`config.mk`:
```
export PLATFORM = asap7
export DESIGN_NAME = mips_instr_encoder
export DESIGN_NICKNAME = d
export VERILOG_FILES = /design/src/rtl/mips_instr_encoder.sv
export SDC_FILE = /design/constraint.sdc
export NUM_CORES = 1
export LEC_CHECK = 0
export BUFFER_PORTS_ARGS = -buffer_cell BUFx2_ASAP7_75t_R
export CORE_UTILIZATION = 45
export CORNER = WC
export DETAILED_ROUTE_END_ITERATION = 10
export PLACE_DENSITY_LB_ADDON = 0.05
export SLEW_MARGIN = 20
export SYNTH_ARGS = -nofsm -noshare
export SYNTH_HDL_FRONTEND = slang
export SYNTH_SLANG_ARGS = --single-unit
```
`constraint.sdc`:
```
# times in ps, capacitances in fF
create_clock -name clk -period 410 [get_ports clk]
set_input_delay 41 -clock clk [delete_from_list [all_inputs] [get_ports clk]]
set_output_delay 41 -clock clk [all_outputs]
set_load 0.5 [all_outputs]
```
`src/rtl/mips_instr_encoder.sv`:
```
// Field-level MIPS instruction encoder with an output FIFO and sequential word addressing.
// Optional branch delay-slot NOP insertion is enabled by defining MIPS_ENC_DELAY_SLOT_EN.
module mips_instr_encoder #(
  parameter int unsigned DEPTH = 4,
  parameter int unsigned ADDR_W = 9,
  parameter logic [ADDR_W-1:0] BASE_ADDR = '0
) (
  input  logic              clk,
  input  logic              reset,
  input  logic              in_valid,
  output logic              in_ready,
  input  logic [5:0]        in_op,
  input  logic [4:0]        in_rs,
  input  logic [4:0]        in_rt,
  input  logic [4:0]        in_rd,
  input  logic [4:0]        in_shamt,
  input  logic [15:0]       in_imm,
  input  logic [25:0]       in_target,
  output logic              out_valid,
  input  logic              out_ready,
  output logic [31:0]       out_word,
  output logic [ADDR_W-1:0] out_addr,
  output logic              illegal_op,
  output logic [7:0]        err_count
);

  localparam int unsigned PtrW = $clog2(DEPTH);
  localparam logic [PtrW:0] PtrOne = (PtrW + 1)'(1);

  logic [31:0]       mem_q [DEPTH];
  logic [PtrW:0]     wr_ptr_q, rd_ptr_q;
  logic [ADDR_W-1:0] out_addr_q;
  logic              illegal_q;
  logic [7:0]        err_count_q;

  logic        full, empty, accept, push, pop;
  logic        slot_push, slot_block;
  logic [31:0] enc_word, push_word;

  function automatic logic [31:0] r_word(logic [4:0] rs, logic [4:0] rt, logic [4:0] rd,
                                         logic [4:0] sh, logic [5:0] funct);
    return {6'b000000, rs, rt, rd, sh, funct};
  endfunction

  function automatic logic [31:0] i_word(logic [5:0] opc, logic [4:0] rs, logic [4:0] rt,
                                         logic [15:0] imm);
    return {opc, rs, rt, imm};
  endfunction

  // Shifts drop rs, all other R-types drop shamt; fixed-zero fields are forced here.
  always_comb begin
    enc_word = '0;
    case (in_op[4:0])
      5'd0:    enc_word = '0;
      5'd1:    enc_word = r_word(in_rs, in_rt, in_rd, 5'd0, 6'h20);
      5'd2:    enc_word = r_word(in_rs, in_rt, in_rd, 5'd0, 6'h21);
      5'd3:    enc_word = r_word(in_rs, in_rt, in_rd, 5'd0, 6'h22);
      5'd4:    enc_word = r_word(in_rs, in_rt, in_rd, 5'd0, 6'h23);
      5'd5:    enc_word = r_word(in_rs, in_rt, in_rd, 5'd0, 6'h24);
      5'd6:    enc_word = r_word(in_rs, in_rt, in_rd, 5'd0, 6'h25);
      5'd7:    enc_word = r_word(in_rs, in_rt, in_rd, 5'd0, 6'h26);
      5'd8:    enc_word = r_word(in_rs, in_rt, in_rd, 5'd0, 6'h27);
      5'd9:    enc_word = r_word(in_rs, in_rt, in_rd, 5'd0, 6'h2A);
      5'd10:   enc_word = r_word(in_rs, in_rt, in_rd, 5'd0, 6'h2B);
      5'd11:   enc_word = r_word(5'd0, in_rt, in_rd, in_shamt, 6'h00);
      5'd12:   enc_word = r_word(5'd0, in_rt, in_rd, in_shamt, 6'h02);
      5'd13:   enc_word = r_word(5'd0, in_rt, in_rd, in_shamt, 6'h03);
      5'd14:   enc_word = r_word(in_rs, 5'd0, 5'd0, 5'd0, 6'h08);
      5'd15:   enc_word = r_word(in_rs, 5'd0, in_rd, 5'd0, 6'h09);
      5'd16:   enc_word = r_word(5'd0, 5'd0, in_rd, 5'd0, 6'h10);
      5'd17:   enc_word = r_word(5'd0, 5'd0, in_rd, 5'd0, 6'h12);
      5'd18:   enc_word = i_word(6'b001000, in_rs, in_rt, in_imm);
      5'd19:   enc_word = i_word(6'b001001, in_rs, in_rt, in_imm);
      5'd20:   enc_word = i_word(6'b001100, in_rs, in_rt, in_imm);
      5'd21:   enc_word = i_word(6'b001101, in_rs, in_rt, in_imm);
      5'd22:   enc_word = i_word(6'b001111, 5'd0, in_rt, in_imm);
      5'd23:   enc_word = i_word(6'b100011, in_rs, in_rt, in_imm);
      5'd24:   enc_word = i_word(6'b101011, in_rs, in_rt, in_imm);
      5'd25:   enc_word = i_word(6'b100000, in_rs, in_rt, in_imm);
      5'd26:   enc_word = i_word(6'b000100, in_rs, in_rt, in_imm);
      5'd27:   enc_word = i_word(6'b000101, in_rs, in_rt, in_imm);
      5'd28:   enc_word = {6'b000010, in_target};
      5'd29:   enc_word = {6'b000011, in_target};
      5'd30:   enc_word = i_word(6'b000001, in_rs, 5'b10000, in_imm);
      5'd31:   enc_word = i_word(6'b000001, in_rs, 5'b10001, in_imm);
      default: enc_word = '0;
    endcase
  end

  assign empty = (wr_ptr_q == rd_ptr_q);
  assign full  = (wr_ptr_q[PtrW] != rd_ptr_q[PtrW]) &&
                 (wr_ptr_q[PtrW-1:0] == rd_ptr_q[PtrW-1:0]);

  assign in_ready  = reset && !full && !slot_block;
  assign accept    = in_valid && in_ready;
  assign push      = (accept && !in_op[5]) || slot_push;
  assign push_word = slot_push ? 32'h0000_0000 : enc_word;
  assign pop       = out_valid && out_ready;

`ifdef MIPS_ENC_DELAY_SLOT_EN
  typedef enum logic {StIdle, StSlot} state_e;
  state_e state_q, state_d;
  logic   is_ct;

  assign is_ct = !in_op[5] && ((in_op[4:0] == 5'd14) || (in_op[4:0] == 5'd15) ||
                               (in_op[4:0] >= 5'd26));

  always_ff @(posedge clk) begin
    if (!reset) state_q <= StIdle;
    else        state_q <= state_d;
  end

  // The NOP waits in SLOT until there is room, so it always lands right after the branch.
  always_comb begin
    state_d    = state_q;
    slot_push  = 1'b0;
    slot_block = 1'b0;
    case (state_q)
      StIdle: if (accept && is_ct) state_d = StSlot;
      StSlot: begin
        slot_block = 1'b1;
        if (!full) begin
          slot_push = 1'b1;
          state_d   = StIdle;
        end
      end
      default: state_d = StIdle;
    endcase
  end
`else
  assign slot_push  = 1'b0;
  assign slot_block = 1'b0;
`endif

  always_ff @(posedge clk) begin
    if (push) mem_q[wr_ptr_q[PtrW-1:0]] <= push_word;
  end

  always_ff @(posedge clk) begin
    if (!reset) begin
      wr_ptr_q    <= '0;
      rd_ptr_q    <= '0;
      out_addr_q  <= BASE_ADDR;
      illegal_q   <= 1'b0;
      err_count_q <= '0;
    end else begin
      if (push) wr_ptr_q <= wr_ptr_q + PtrOne;
      if (pop) begin
        rd_ptr_q   <= rd_ptr_q + PtrOne;
        out_addr_q <= out_addr_q + ADDR_W'(1);
      end
      illegal_q <= accept && in_op[5];
      if (accept && in_op[5] && (err_count_q != 8'hFF)) err_count_q <= err_count_q + 8'd1;
    end
  end

  assign out_valid  = !empty;
  assign out_word   = mem_q[rd_ptr_q[PtrW-1:0]];
  assign out_addr   = out_addr_q;
  assign illegal_op = illegal_q;
  assign err_count  = err_count_q;

endmodule

```
Word-level counts from Yosys, hierarchy flattened
Memories as Yosys holds them, arrays and structs flattened. A register that Yosys moved wholly into a read port is not among the register bits. Index checks and enable logic that the tools add are counted.

$add $sub $neg: 4. Eq/ne operators: 35. Multiplexer cells: 5. Reduce and logical (&&, ||, !) cells: 11.

Operators with widths (number): $pmux 32 s32 (1); $eq 5x5->1 const B (16); $eq 5x4->1 const B (8); $eq 5x3->1 const B (4); $eq 5x2->1 const B (2); $add 9x1->9 const B (1); $add 8x1->8 const B (1); $ne 8x8->1 const B (1); $logic_and 1x1->1 (7); $add 3x1->3 const B (2); $eq 5x1->1 const B (1); $logic_not 5->1 (1); $mux 2 (2); $eq 3x3->1 (1); $logic_not 1->1 (3); $eq 2x2->1 (1); $mux 1 (2); $ne 1x1->1 (1).

Register bits: 24. Bits in writable memories: 128. Bits of input ports: 72. Output and inout bits: 52. Word-level logic and storage cells: 61. Memories kept: 1.

Memory list: mem_q (words 4, width 32, read ports 1, clocked after memory_dff 1, wr ports 1, RTL line 30) `logic [31:0] mem_q [DEPTH];`.

Depth between registers and ports, before layout
Gate-level depths: netlist of the first run.

Depth after elaboration: 8. Gate-level depth with buffers: 9. Mapped depth without buffers: 5.

Least setup slack after synthesis of the first run
No wires, ideal clock.

Path type: register to register. From: reg rd_ptr_q[0]. To: reg out_addr_q[4] (netlist: out_addr[4]). Setup time: 27.3 ps. Arrival: 379.4 ps. Data required time: 382.7 ps. Path slack: 3.3 ps. Cell stages (with the launch flop): 7. Path buffers: 1. Period minus slack after synthesis: 406.7 ps. Path through: DFFHQNx1 > XNOR2x1 > AO31x2 > OR5x1 > NAND2x1 > OA211x2 > BUFx3.

Cells in the longest elaborated chain, start to end: 3.

Ends and longest elaborated chain: start: declaration (RTL line 31) `logic [PtrW:0] wr_ptr_q, rd_ptr_q;`; start signal: assignment (RTL line 149) `rd_ptr_q <= rd_ptr_q + PtrOne;`; $eq 3x3->1 (RTL line 90) `assign empty = (wr_ptr_q == rd_ptr_q);`; $logic_not 1->1 (RTL line 157) `assign out_valid = !empty;`; $logic_and 1x1->1 (RTL line 98) `assign pop = out_valid && out_ready;`; end signal: assignment (RTL line 150) `out_addr_q <= out_addr_q + ADDR_W'(1);`; end: declaration (RTL line 32) `logic [ADDR_W-1:0] out_addr_q;`.

Every way passes these cells. A chain may end at the register's enable or synchronous reset.

==> results.py, run 1 <==
metrics = {
    "run_status": {
        "outcome": "finished with violations",
        "failed_checks": "setup timing",
    },
    "logic_synthesis": {
        "ys_seq_elements": 150,
        "synth-main-ff-cell": "DFFHQNx1",
        "synth_nets": 987,
        "synthAdderAreaFrac": 0.001146,
        "synth_compound_area_frac": 0.2857,
        "yosysWarnings": 1,
        "async_flop_share": 0,
        "synth.most_common_cell": "DFFHQNx1",
        "avgSynthCellArea_um2": 0.1251,
        "synth-seq-area-share": 0.3821,
        "yosys.area_share.simple": 0.2081,
        "synth_largest_area_cell": "DFFHQNx1",
        "synth_xor_area_frac": 0.02726,
        "yosys.area.top_type_share": 0.3821,
        "synth_area_um2": 114.5,
        "yosys.cell_types.count": 38,
        "netlist_instances": 915,
        "yosys-top-cells-area": "DFFHQNx1 38%, OA21x2 10%, NAND2x1 9.0%, AO21x1 8.6%, OA211x2 3.8%",
        "synth_comb_area_leader": "compound AO/OA/AOI/OAI gates",
        "synth_common_cells": "150 x DFFHQNx1, 118 x NAND2x1, 117 x OA21x2",
    },
    "routing": {
        "post_drt_via_cell_ratio": 6.967,
        "drt_wl_total_um": 2485,
        "drc": 0,
        "vias": 8618,
        "wl_m3_um": 1115,
        "drt_pre_antenna_iters": 3,
        "wl_m2_um": 1112,
        "drtIter0Drc": 185,
        "wl_m4_um": 198,
        "wl_per_cell_um": 2.009,
        "ant_nets": 0,
    },
    "clock_network": {
        "clk_latency_ps": 123,
        "clk_pin_slew_ps": 26,
        "root_buffer": "BUFx4",
        "cts_sinks": 150,
        "numCtsBuffers": 17,
        "htreeDepth": 4,
        "cts_tree": "built",
        "cts_buffer_depth": 2,
    },
    "sta": {
        "grt_setup_unrepaired": "yes",
        "setup_violations": 56,
        "worst_pin_slew_ps": 207.6,
        "slew_headroom": 0.3512,
        "worst_slack_ps": -75.18,
        "min_period_over_period": 1.183,
        "finalSetupTns_ps": -2411,
        "drv_slew": 0,
        "post-route-min-period_ps": 485.2,
        "max_clock_freq_mhz": 2061,
        "hold_violations": 0,
        "skew_ps": 9.089,
    },
    "floorplan": {
        "io_pins": 124,
        "row_count": 58,
        "core_area_um2": 248.6,
        "dieArea_um2": 322.2,
        "start_util": 0.4604,
        "die_w_um": 17.95,
        "die_h_um": 17.95,
    },
    "cells_and_area": {
        "finish.utilization": 0.5575,
        "fin_cells": 1237,
        "fillCellCount": 1375,
        "area_growth_pct": 21.08,
        "num_antenna_cells": 0,
        "nets": 1180,
        "final_layout_size_suffix_gt1_frac": 0.4532,
    },
    "pwr": {
        "intPower_mw": 0.8672,
        "p_switching_mw": 0.3168,
        "clkPwrFrac": 0.268,
        "leakage_nw": 1893,
        "comb_power_share": 0.309,
        "seqPwrFrac": 0.424,
        "switching_share": 0.2671,
        "ir_drop_v": 0.003026,
        "p_per_area_mw_per_mm2": 8556,
    },
    "global_routing": {
        "grt_pass1_vias": 7541,
        "track_usage": 0.09017,
        "grt_max_degree": 32,
        "grt_pass1_wl_um": 3763,
        "grt-ovfl-total": 0,
    },
    "setup_path": {
        "critical_path_peak_fanout": 29,
        "crit_type": "reg -> out",
        "worstPathRequired_ps": 369,
        "slowest_stage": "DFFHQNx3",
        "critPathLaunchType": "flop",
        "max_stage_delay_ps": 113,
        "critPathCaptureType": "primary output",
        "cp.buffers_inverters": 3,
        "cp_common_cell": "BUFx12f",
        "critPathTopFamily": "flip-flops",
        "crit_arrival_ps": 444,
        "cp_cell_sequence": "BUFx12f > BUFx12f > OA211x2 > AO21x1 > BUFx3",
    },
    "placement": {
        "gp_congestion": 0.5508,
        "placed_cells": 1147,
        "numPortBuffers": 122,
        "dp_hpwl_um": 1659,
        "pre_cts_ws_ps": -0.6539,
    },
    "hold_path": {
        "hp-class": "in -> reg",
    },
    "run": {
        "max_cap_violations": 0,
    },
}
-- per-stage QoR --
step,power [mW],cell area [um2],hold slack (ps)
after CTS,1.191,135.6,0.08446
after floorplan,0.7814,114.5,71.65
final,1.186,138.6,6.910
after global routing,1.227,138.6,-0.07626
after global placement,0.8621,125.8,92.82
after detailed placement,0.8622,125.8,91.77
-- worst reg2reg max path: cells and delay by family, from the launching register on --
kind            cells  stage delay, ps
simple gates        3             123
buf+inv             3             121
flops               1              84
xor+xnor            1              61
compound gates      1              26
-- sequential cells by signal, indices dropped and copies added, names as in the netlist, named ones only --
name	flops
err_count	8
illegal_op	1
mem_q	124
out_addr	9
rd_ptr_q	3
wr_ptr_q	3
-- per-layer routing --
layer | share of wire | vias to the layer above | GRT usage
M1 | - | 3455 | -
M2 | 0.45 | 4675 | 0.2333
M3 | 0.45 | 417 | 0.1642
M4 | 0.080 | 71 | 0.02402
M5 | 0.024 | 0 | 0.02081
M6 | 0 | 0 | 0
M7 | 0 | - | 0
-- cells in the final DEF (no fill, tap or decap), types with 22 or more instances in the layout --
cell / n
AND2x2: 36
AND3x1: 22
AO21x1: 112
BUFx2: 177
BUFx3: 36
BUFx6f: 23
DFFHQNx1: 148
INVx1: 95
NAND2x1: 118
NOR2x1: 42
OA211x2: 37
OA21x2: 117
-- area by class of cell --
class	count	area [um2]	share of cell area
multi-input combinational	598	60.35	0.4354
tap	116	3.383	0.02441
tie	1	0.04374	0.0003156
clock buffer	23	4.345	0.03135
sequential	150	43.78	0.3159
clock inverter	9	0.8311	0.005996
timing repair buffer	244	21.64	0.1561
inverter	96	4.228	0.03051
-- power by group through the flow --
stage / Sequential (mW) / Clock [mW] / Combinational [mW]
2_1_floorplan: 0.512 / 0 / 0.270
3_3_place_gp: 0.515 / 0 / 0.347
3_5_place_dp: 0.514 / 0 / 0.348
4_1_cts: 0.503 / 0.322 / 0.367
5_1_grt: 0.506 / 0.333 / 0.387
6_report: 0.502 / 0.318 / 0.366
-- cell families after synthesis --
logic type / Yosys count
AOI/OAI and AO/OA: 314
other: 1
and+or+nand+nor: 263
xor gates and xnor gates: 19
adders and majority gates: 1
DFF: 150
buffers and inverters: 167
-- timing repair --
action / CTS / global route
gates resized for setup: 66 / 27
setup buffers: 6 / 11
hold endpoints to repair: 68 / 19
hold buffers: 28 / 7
gates cloned: 1 / 6
endpoints found under the setup margin: 41 / 157
pin swaps: 8 / 10
-- worst paths after layout --
kind | startpoint | end | slack, ps | cells after the start
max reg2reg | rd_ptr_q[2] | mem_q[3][0] | -15 | 8
max | flop | out_word[20] | -75 | 5
min | in_rd[1] | mem_q[3][12] | 7 | 3
min reg2reg | err_count[4] | err_count[4] | 92 | 1
No activity file was read; power rests on OpenSTA's default activity.
==> run 2, diff against run 1 <==
- RECOVER_POWER: default -> 25
- SKIP_LAST_GASP: default -> 1
==> results.py, run 2 (synthesis results as in run 1) <==
metrics = {
    "pwr": {
        "comb_power_share": 0.307,
        "switching_share": 0.2692,
        "total_power_mw": 1.184,
        "seqPwrFrac": 0.425,
        "ir_drop_v": 0.003020,
        "p_switching_mw": 0.3187,
        "clkPwrFrac": 0.269,
        "p_per_area_mw_per_mm2": 8286,
        "intPower_mw": 0.8630,
        "leakage_nw": 2028,
    },
    "run_status": {
        "failed_checks": "setup timing",
        "outcome": "finished with violations",
    },
    "sta": {
        "finalSetupTns_ps": -3764,
        "max_clock_freq_mhz": 2040,
        "slew_headroom": 0.3378,
        "setup_violations": 119,
        "worst_slack_ps": -80.22,
        "hold_violations": 0,
        "grt_setup_unrepaired": "yes",
        "worst_pin_slew_ps": 211.9,
        "min_period_over_period": 1.196,
        "post-route-min-period_ps": 490.2,
        "drv_slew": 0,
        "skew_ps": 8.950,
    },
    "global_routing": {
        "grt_pass1_wl_um": 3771,
        "track_usage": 0.09028,
        "grt-ovfl-total": 0,
        "grt_max_degree": 32,
        "grt_pass1_vias": 7546,
    },
    "clock_network": {
        "clk_latency_ps": 124,
        "cts_buffer_depth": 2,
        "cts_sinks": 150,
        "cts_tree": "built",
        "htreeDepth": 4,
        "root_buffer": "BUFx4",
        "numCtsBuffers": 17,
        "clk_pin_slew_ps": 26,
    },
    "routing": {
        "vias": 8827,
        "post_drt_via_cell_ratio": 7.006,
        "ant_nets": 0,
        "drt_wl_total_um": 2630,
        "drtIter0Drc": 170,
        "drc": 0,
        "drt_pre_antenna_iters": 3,
        "wl_per_cell_um": 2.087,
    },
    "floorplan": {
        "core_area_um2": 248.6,
        "die_w_um": 17.95,
        "dieArea_um2": 322.2,
        "io_pins": 124,
        "die_h_um": 17.95,
        "start_util": 0.4604,
        "row_count": 58,
    },
    "cells_and_area": {
        "multiInputGateArea_um2": 60.43,
        "final_common_cell": "BUFx2",
        "num_antenna_cells": 0,
        "area_growth_pct": 24.80,
        "design_area_um2": 142.9,
        "finish.utilization": 0.5746,
        "fin_cells": 1260,
        "nets": 1203,
        "final_layout_size_suffix_gt1_frac": 0.4659,
        "layout_common_cells": "201 x BUFx2, 148 x DFFHQNx1, 117 x OA21x2",
        "largest_register_ffs": 124,
        "fillCellCount": 1373,
        "seqCellArea_um2": 43.78,
    },
    "setup_path": {
        "crit_arrival_ps": 449,
        "crit_type": "reg -> out",
        "crit-reg2reg-launch": "rd_ptr_q[2]",
        "r2r-end": "mem_q[3][4]",
        "worstPathRequired_ps": 369,
        "critical_path_peak_fanout": 31,
        "worst_r2r_path_depth": 9,
        "critPathCaptureType": "primary output",
        "r2r_slack_ps": -27,
        "cp-endpoint": "out_word[8]",
        "critPathLaunchType": "flop",
    },
    "hold_path": {
        "hp-class": "in -> reg",
    },
    "placement": {
        "placed_cells": 1147,
        "place_area_um2": 125.8,
        "numPortBuffers": 122,
        "dp_hpwl_um": 1659,
        "gp_congestion": 0.5508,
    },
    "run": {
        "max_cap_violations": 0,
    },
}
-- run 2: cell count changes in the layout (fill, tap and decap cells not counted), sizes merged --
| cell | delta |
|---|---|
| BUF | +23 |
-- run 2: repair_timing --
action,4_1_cts,5_1_grt
resized for setup,36,89
setup buffers,6,22
setup endpoints to repair,41,161
pin swaps,2,21
gates cloned,1,17
hold buffers,28,7
hold endpoints to repair,68,19
-- run 2: power groups by stage --
| stage | registers, mW | clock network (mW) | logic (mW) |
|---|---|---|---|
| floorplan | 0.512 | 0 | 0.270 |
| CTS | 0.503 | 0.322 | 0.358 |
| finish | 0.503 | 0.318 | 0.363 |
| global placement | 0.515 | 0 | 0.347 |
| global route | 0.506 | 0.334 | 0.384 |
| detailed placement | 0.514 | 0 | 0.348 |
-- run 2: area by class of cell --
| type | count | area share |
|---|---|---|
| Sequential cell | 150 | 0.3065 |
| Clock inverter | 9 | 0.005818 |
| Tie cell | 1 | 0.0003062 |
| Inverter | 96 | 0.02960 |
| Multi-Input combinational cell | 598 | 0.4230 |
| Clock buffer | 23 | 0.03041 |
| Timing Repair Buffer | 267 | 0.1806 |
| Tap cell | 116 | 0.02368 |
-- run 2: worst max-delay path, stage by stage, from the launching register on --
cell and delay, ps:
DFFHQNx3 113, BUFx12f 41, BUFx12f 40, OA211x2 55, AO21x1 35, BUFx2 30
-- run 2: stage by stage --
step	hold slack [ps]	worst slack, ps
6_report	6.822	-80.22
5_1_grt	0.3282	-92.56
4_1_cts	0.08446	-76.67
3_5_place_dp	91.77	-0.6539
3_3_place_gp	92.82	0.6207
2_1_floorplan	71.65	3.334
-- run 2: layer usage --
metal	global-route usage	routed length, um	part of all wire	vias up
M1	-	-	-	3501
M2	0.2340	1153	0.44	4825
M3	0.1641	1200	0.46	427
M4	0.02402	214	0.081	74
M5	0.02081	62	0.024	0
M6	0	0	0	0
M7	0	0	0	-
-- run 2: worst min-delay path by stage --
stage	startpoint	to	slack, ps	cells past startpoint
after global placement	err_count[4]	err_count[4]	93	1
after detailed placement	err_count[4]	err_count[4]	92	1
after global routing	in_rd[1]	mem_q[1][12]	0.3	3
after floorplan	in_rt[4]	mem_q[1][20]	72	2
after CTS	in_target[25]	mem_q[0][25]	0.08	3
final	in_rd[1]	mem_q[1][12]	7	3
==> run 3, diff against run 2 <==
- ABC_AREA: default -> 1
- ABC_CLOCK_PERIOD_IN_PS: default -> 410
- CORE_UTILIZATION: 45 -> 30
==> results.py, run 3 <==
metrics = {
    "run_status": {
        "outcome": "finished with violations",
        "failed_checks": "setup timing",
    },
    "hold_path": {
        "min_from": "in_target[7]",
        "hp-class": "in -> reg",
    },
    "setup_path": {
        "crit-reg2reg-launch": "wr_ptr_q[0]",
        "critPathCaptureType": "primary output",
        "crit_arrival_ps": 458,
        "critPathTopFamily": "flip-flops",
        "cp_cell_sequence": "BUFx16f > AO21x1 > AO21x1 > NAND2x1 > BUFx2",
        "cp.buffers_inverters": 2,
        "slowest_stage": "DFFHQNx3",
        "critPathLaunchType": "flop",
        "crit_type": "reg -> out",
        "critical_path_peak_fanout": 41,
        "cp_common_cell": "AO21x1",
        "worstPathRequired_ps": 369,
        "max_stage_delay_ps": 130,
    },
    "placement": {
        "dp_hpwl_um": 2490,
        "placed_cells": 1368,
        "numPortBuffers": 122,
        "gp_congestion": 0.5316,
    },
    "floorplan": {
        "start_util": 0.3025,
        "die_w_um": 22.93,
        "die_h_um": 22.93,
        "row_count": 77,
        "core_area_um2": 434.5,
        "io_pins": 124,
        "dieArea_um2": 525.8,
    },
    "clock_network": {
        "root_buffer": "BUFx4",
        "clk_pin_slew_ps": 24,
        "cts_sinks": 150,
        "cts_tree": "built",
        "cts_buffer_depth": 2,
        "clk_latency_ps": 128,
        "numCtsBuffers": 17,
        "htreeDepth": 4,
    },
    "logic_synthesis": {
        "ys_seq_elements": 150,
        "yosysWarnings": 1,
        "async_flop_share": 0,
        "yosys.cell_types.count": 33,
        "synth-main-ff-cell": "DFFHQNx1",
        "avgSynthCellArea_um2": 0.1214,
        "yosys-top-cells-area": "DFFHQNx1 33%, OAI21x1 24%, AO21x1 8.9%, INVx1 6.4%, NAND2x1 4.5%",
        "synth_nets": 1155,
        "netlist_instances": 1083,
        "yosys.area.top_type_share": 0.3328,
        "synth_area_um2": 131.4,
        "synth.most_common_cell": "OAI21x1",
        "synth_common_cells": "274 x OAI21x1, 193 x INVx1, 150 x DFFHQNx1",
        "synth-seq-area-share": 0.3328,
        "synth_largest_area_cell": "DFFHQNx1",
    },
    "sta": {
        "grt_setup_unrepaired": "yes",
        "worst_pin_slew_ps": 148.3,
        "drv_slew": 0,
        "worst_slack_ps": -89.06,
        "hold_violations": 0,
        "skew_ps": 6.936,
        "setup_violations": 160,
        "min_period_over_period": 1.217,
        "max_clock_freq_mhz": 2004,
        "slew_headroom": 0.5364,
        "post-route-min-period_ps": 499.1,
    },
    "cells_and_area": {
        "layout_common_cells": "274 x OAI21x1, 239 x BUFx2, 190 x INVx1",
        "fin_cells": 1523,
        "num_antenna_cells": 0,
        "final_common_cell": "OAI21x1",
        "final_layout_size_suffix_gt1_frac": 0.3068,
        "nets": 1428,
        "area_growth_pct": 28.10,
        "finish.utilization": 0.3875,
        "fillCellCount": 2239,
        "largest_register_ffs": 124,
    },
    "routing": {
        "wl_m4_um": 192,
        "drt_pre_antenna_iters": 4,
        "drtIter0Drc": 90,
        "wl_per_cell_um": 2.432,
        "drc": 0,
        "wl_m3_um": 1831,
        "vias": 9925,
        "ant_nets": 0,
        "drt_wl_total_um": 3704,
        "post_drt_via_cell_ratio": 6.517,
        "wl_m2_um": 1588,
    },
    "global_routing": {
        "grt-ovfl-total": 0,
        "track_usage": 0.08113,
        "grt_pass1_vias": 9339,
        "grt_pass1_wl_um": 5265,
        "grt_max_degree": 42,
    },
    "pwr": {
        "p_per_area_mw_per_mm2": 6372,
        "total_power_mw": 1.073,
        "leakage_nw": 2350,
        "ir_drop_v": 0.002634,
    },
    "run": {
        "max_cap_violations": 0,
    },
}
[run 3: cell families after synthesis]
group / count (synthesis) / share of synthesized area
AOI/OAI and AO/OA: 474 / 0.3945
buffers and inverters: 272 / 0.1259
and+or+nand+nor: 171 / 0.1279
DFF: 150 / 0.3328
xor gates and xnor gates: 15 / 0.01853
other: 1 / 0.0003328
[run 3: routing by layer]
layer / track usage / vias up / share of wire
M7: 0 / - / 0
M6: 0 / 0 / 0
M5: 0.02147 / 0 / 0.025
M4: 0.02011 / 88 / 0.052
M3: 0.1629 / 336 / 0.49
M2: 0.1900 / 5443 / 0.43
M1: - / 4058 / -
[run 3: worst reg2reg max path, stage delays in order, from the launching register on]
cell,delay (ps)
DFFHQNx1,88
BUFx3,39
XOR2x1,38
NOR2x1,23
AOI21x1,25
BUFx6f,32
NAND3x2,27
BUFx6f,37
BUFx3,26
BUFx3,28
BUFx16f,33
OAI21x1,27
OAI21x1,16
[run 3: per-stage QoR]
step	hold WS, ps	setup TNS, ps	setup slack [ps]	area [um2]
CTS	0.03131	-6425	-91.89	157.9
global placement	86.20	-215.6	-9.823	145.3
global route	0.9897	-9587	-111.0	168.4
detailed placement	85.71	-292.7	-9.997	145.3
finish	7.219	-6657	-89.06	168.4
floorplan	72.13	-13.05	-0.5700	131.5
[run 3: what timing repair did]
item	4_1_cts	5_1_grt
endpoints found under the hold margin	119	10
setup buffers	5	24
cloned	0	21
hold buffers	69	5
pin swaps	2	25
endpoints found under the setup margin	68	166
resized for setup	22	115
[run 3: where the power goes]
group	leakage [nW]	switching (mW)	internal, mW	total (mW)
Combinational	1830	0.148	0.132	0.282
Clock	124	0.142	0.229	0.371
Sequential	400	0.0179	0.402	0.420
[run 3: final timing paths]
kind,endpoint,slack (ps),depth (start not counted)
worst min-delay path,mem_q[0][7],7,6
worst min register to register,out_addr[1],87,1
worst max register to register,mem_q[3][22],-52,12
worst max-delay path,out_word[23],-89,5
[run 3: cell type report]
type | count | area, um2 | area share
timing repair buffer | 328 | 33.17 | 0.1970
inverter | 198 | 8.792 | 0.05222
clock inverter | 6 | 0.7144 | 0.004244
clock buffer | 26 | 5.555 | 0.03300
multi-input combinational | 660 | 71.81 | 0.4265
tap | 154 | 4.491 | 0.02667
tie | 1 | 0.04374 | 0.0002598
sequential | 150 | 43.78 | 0.2601
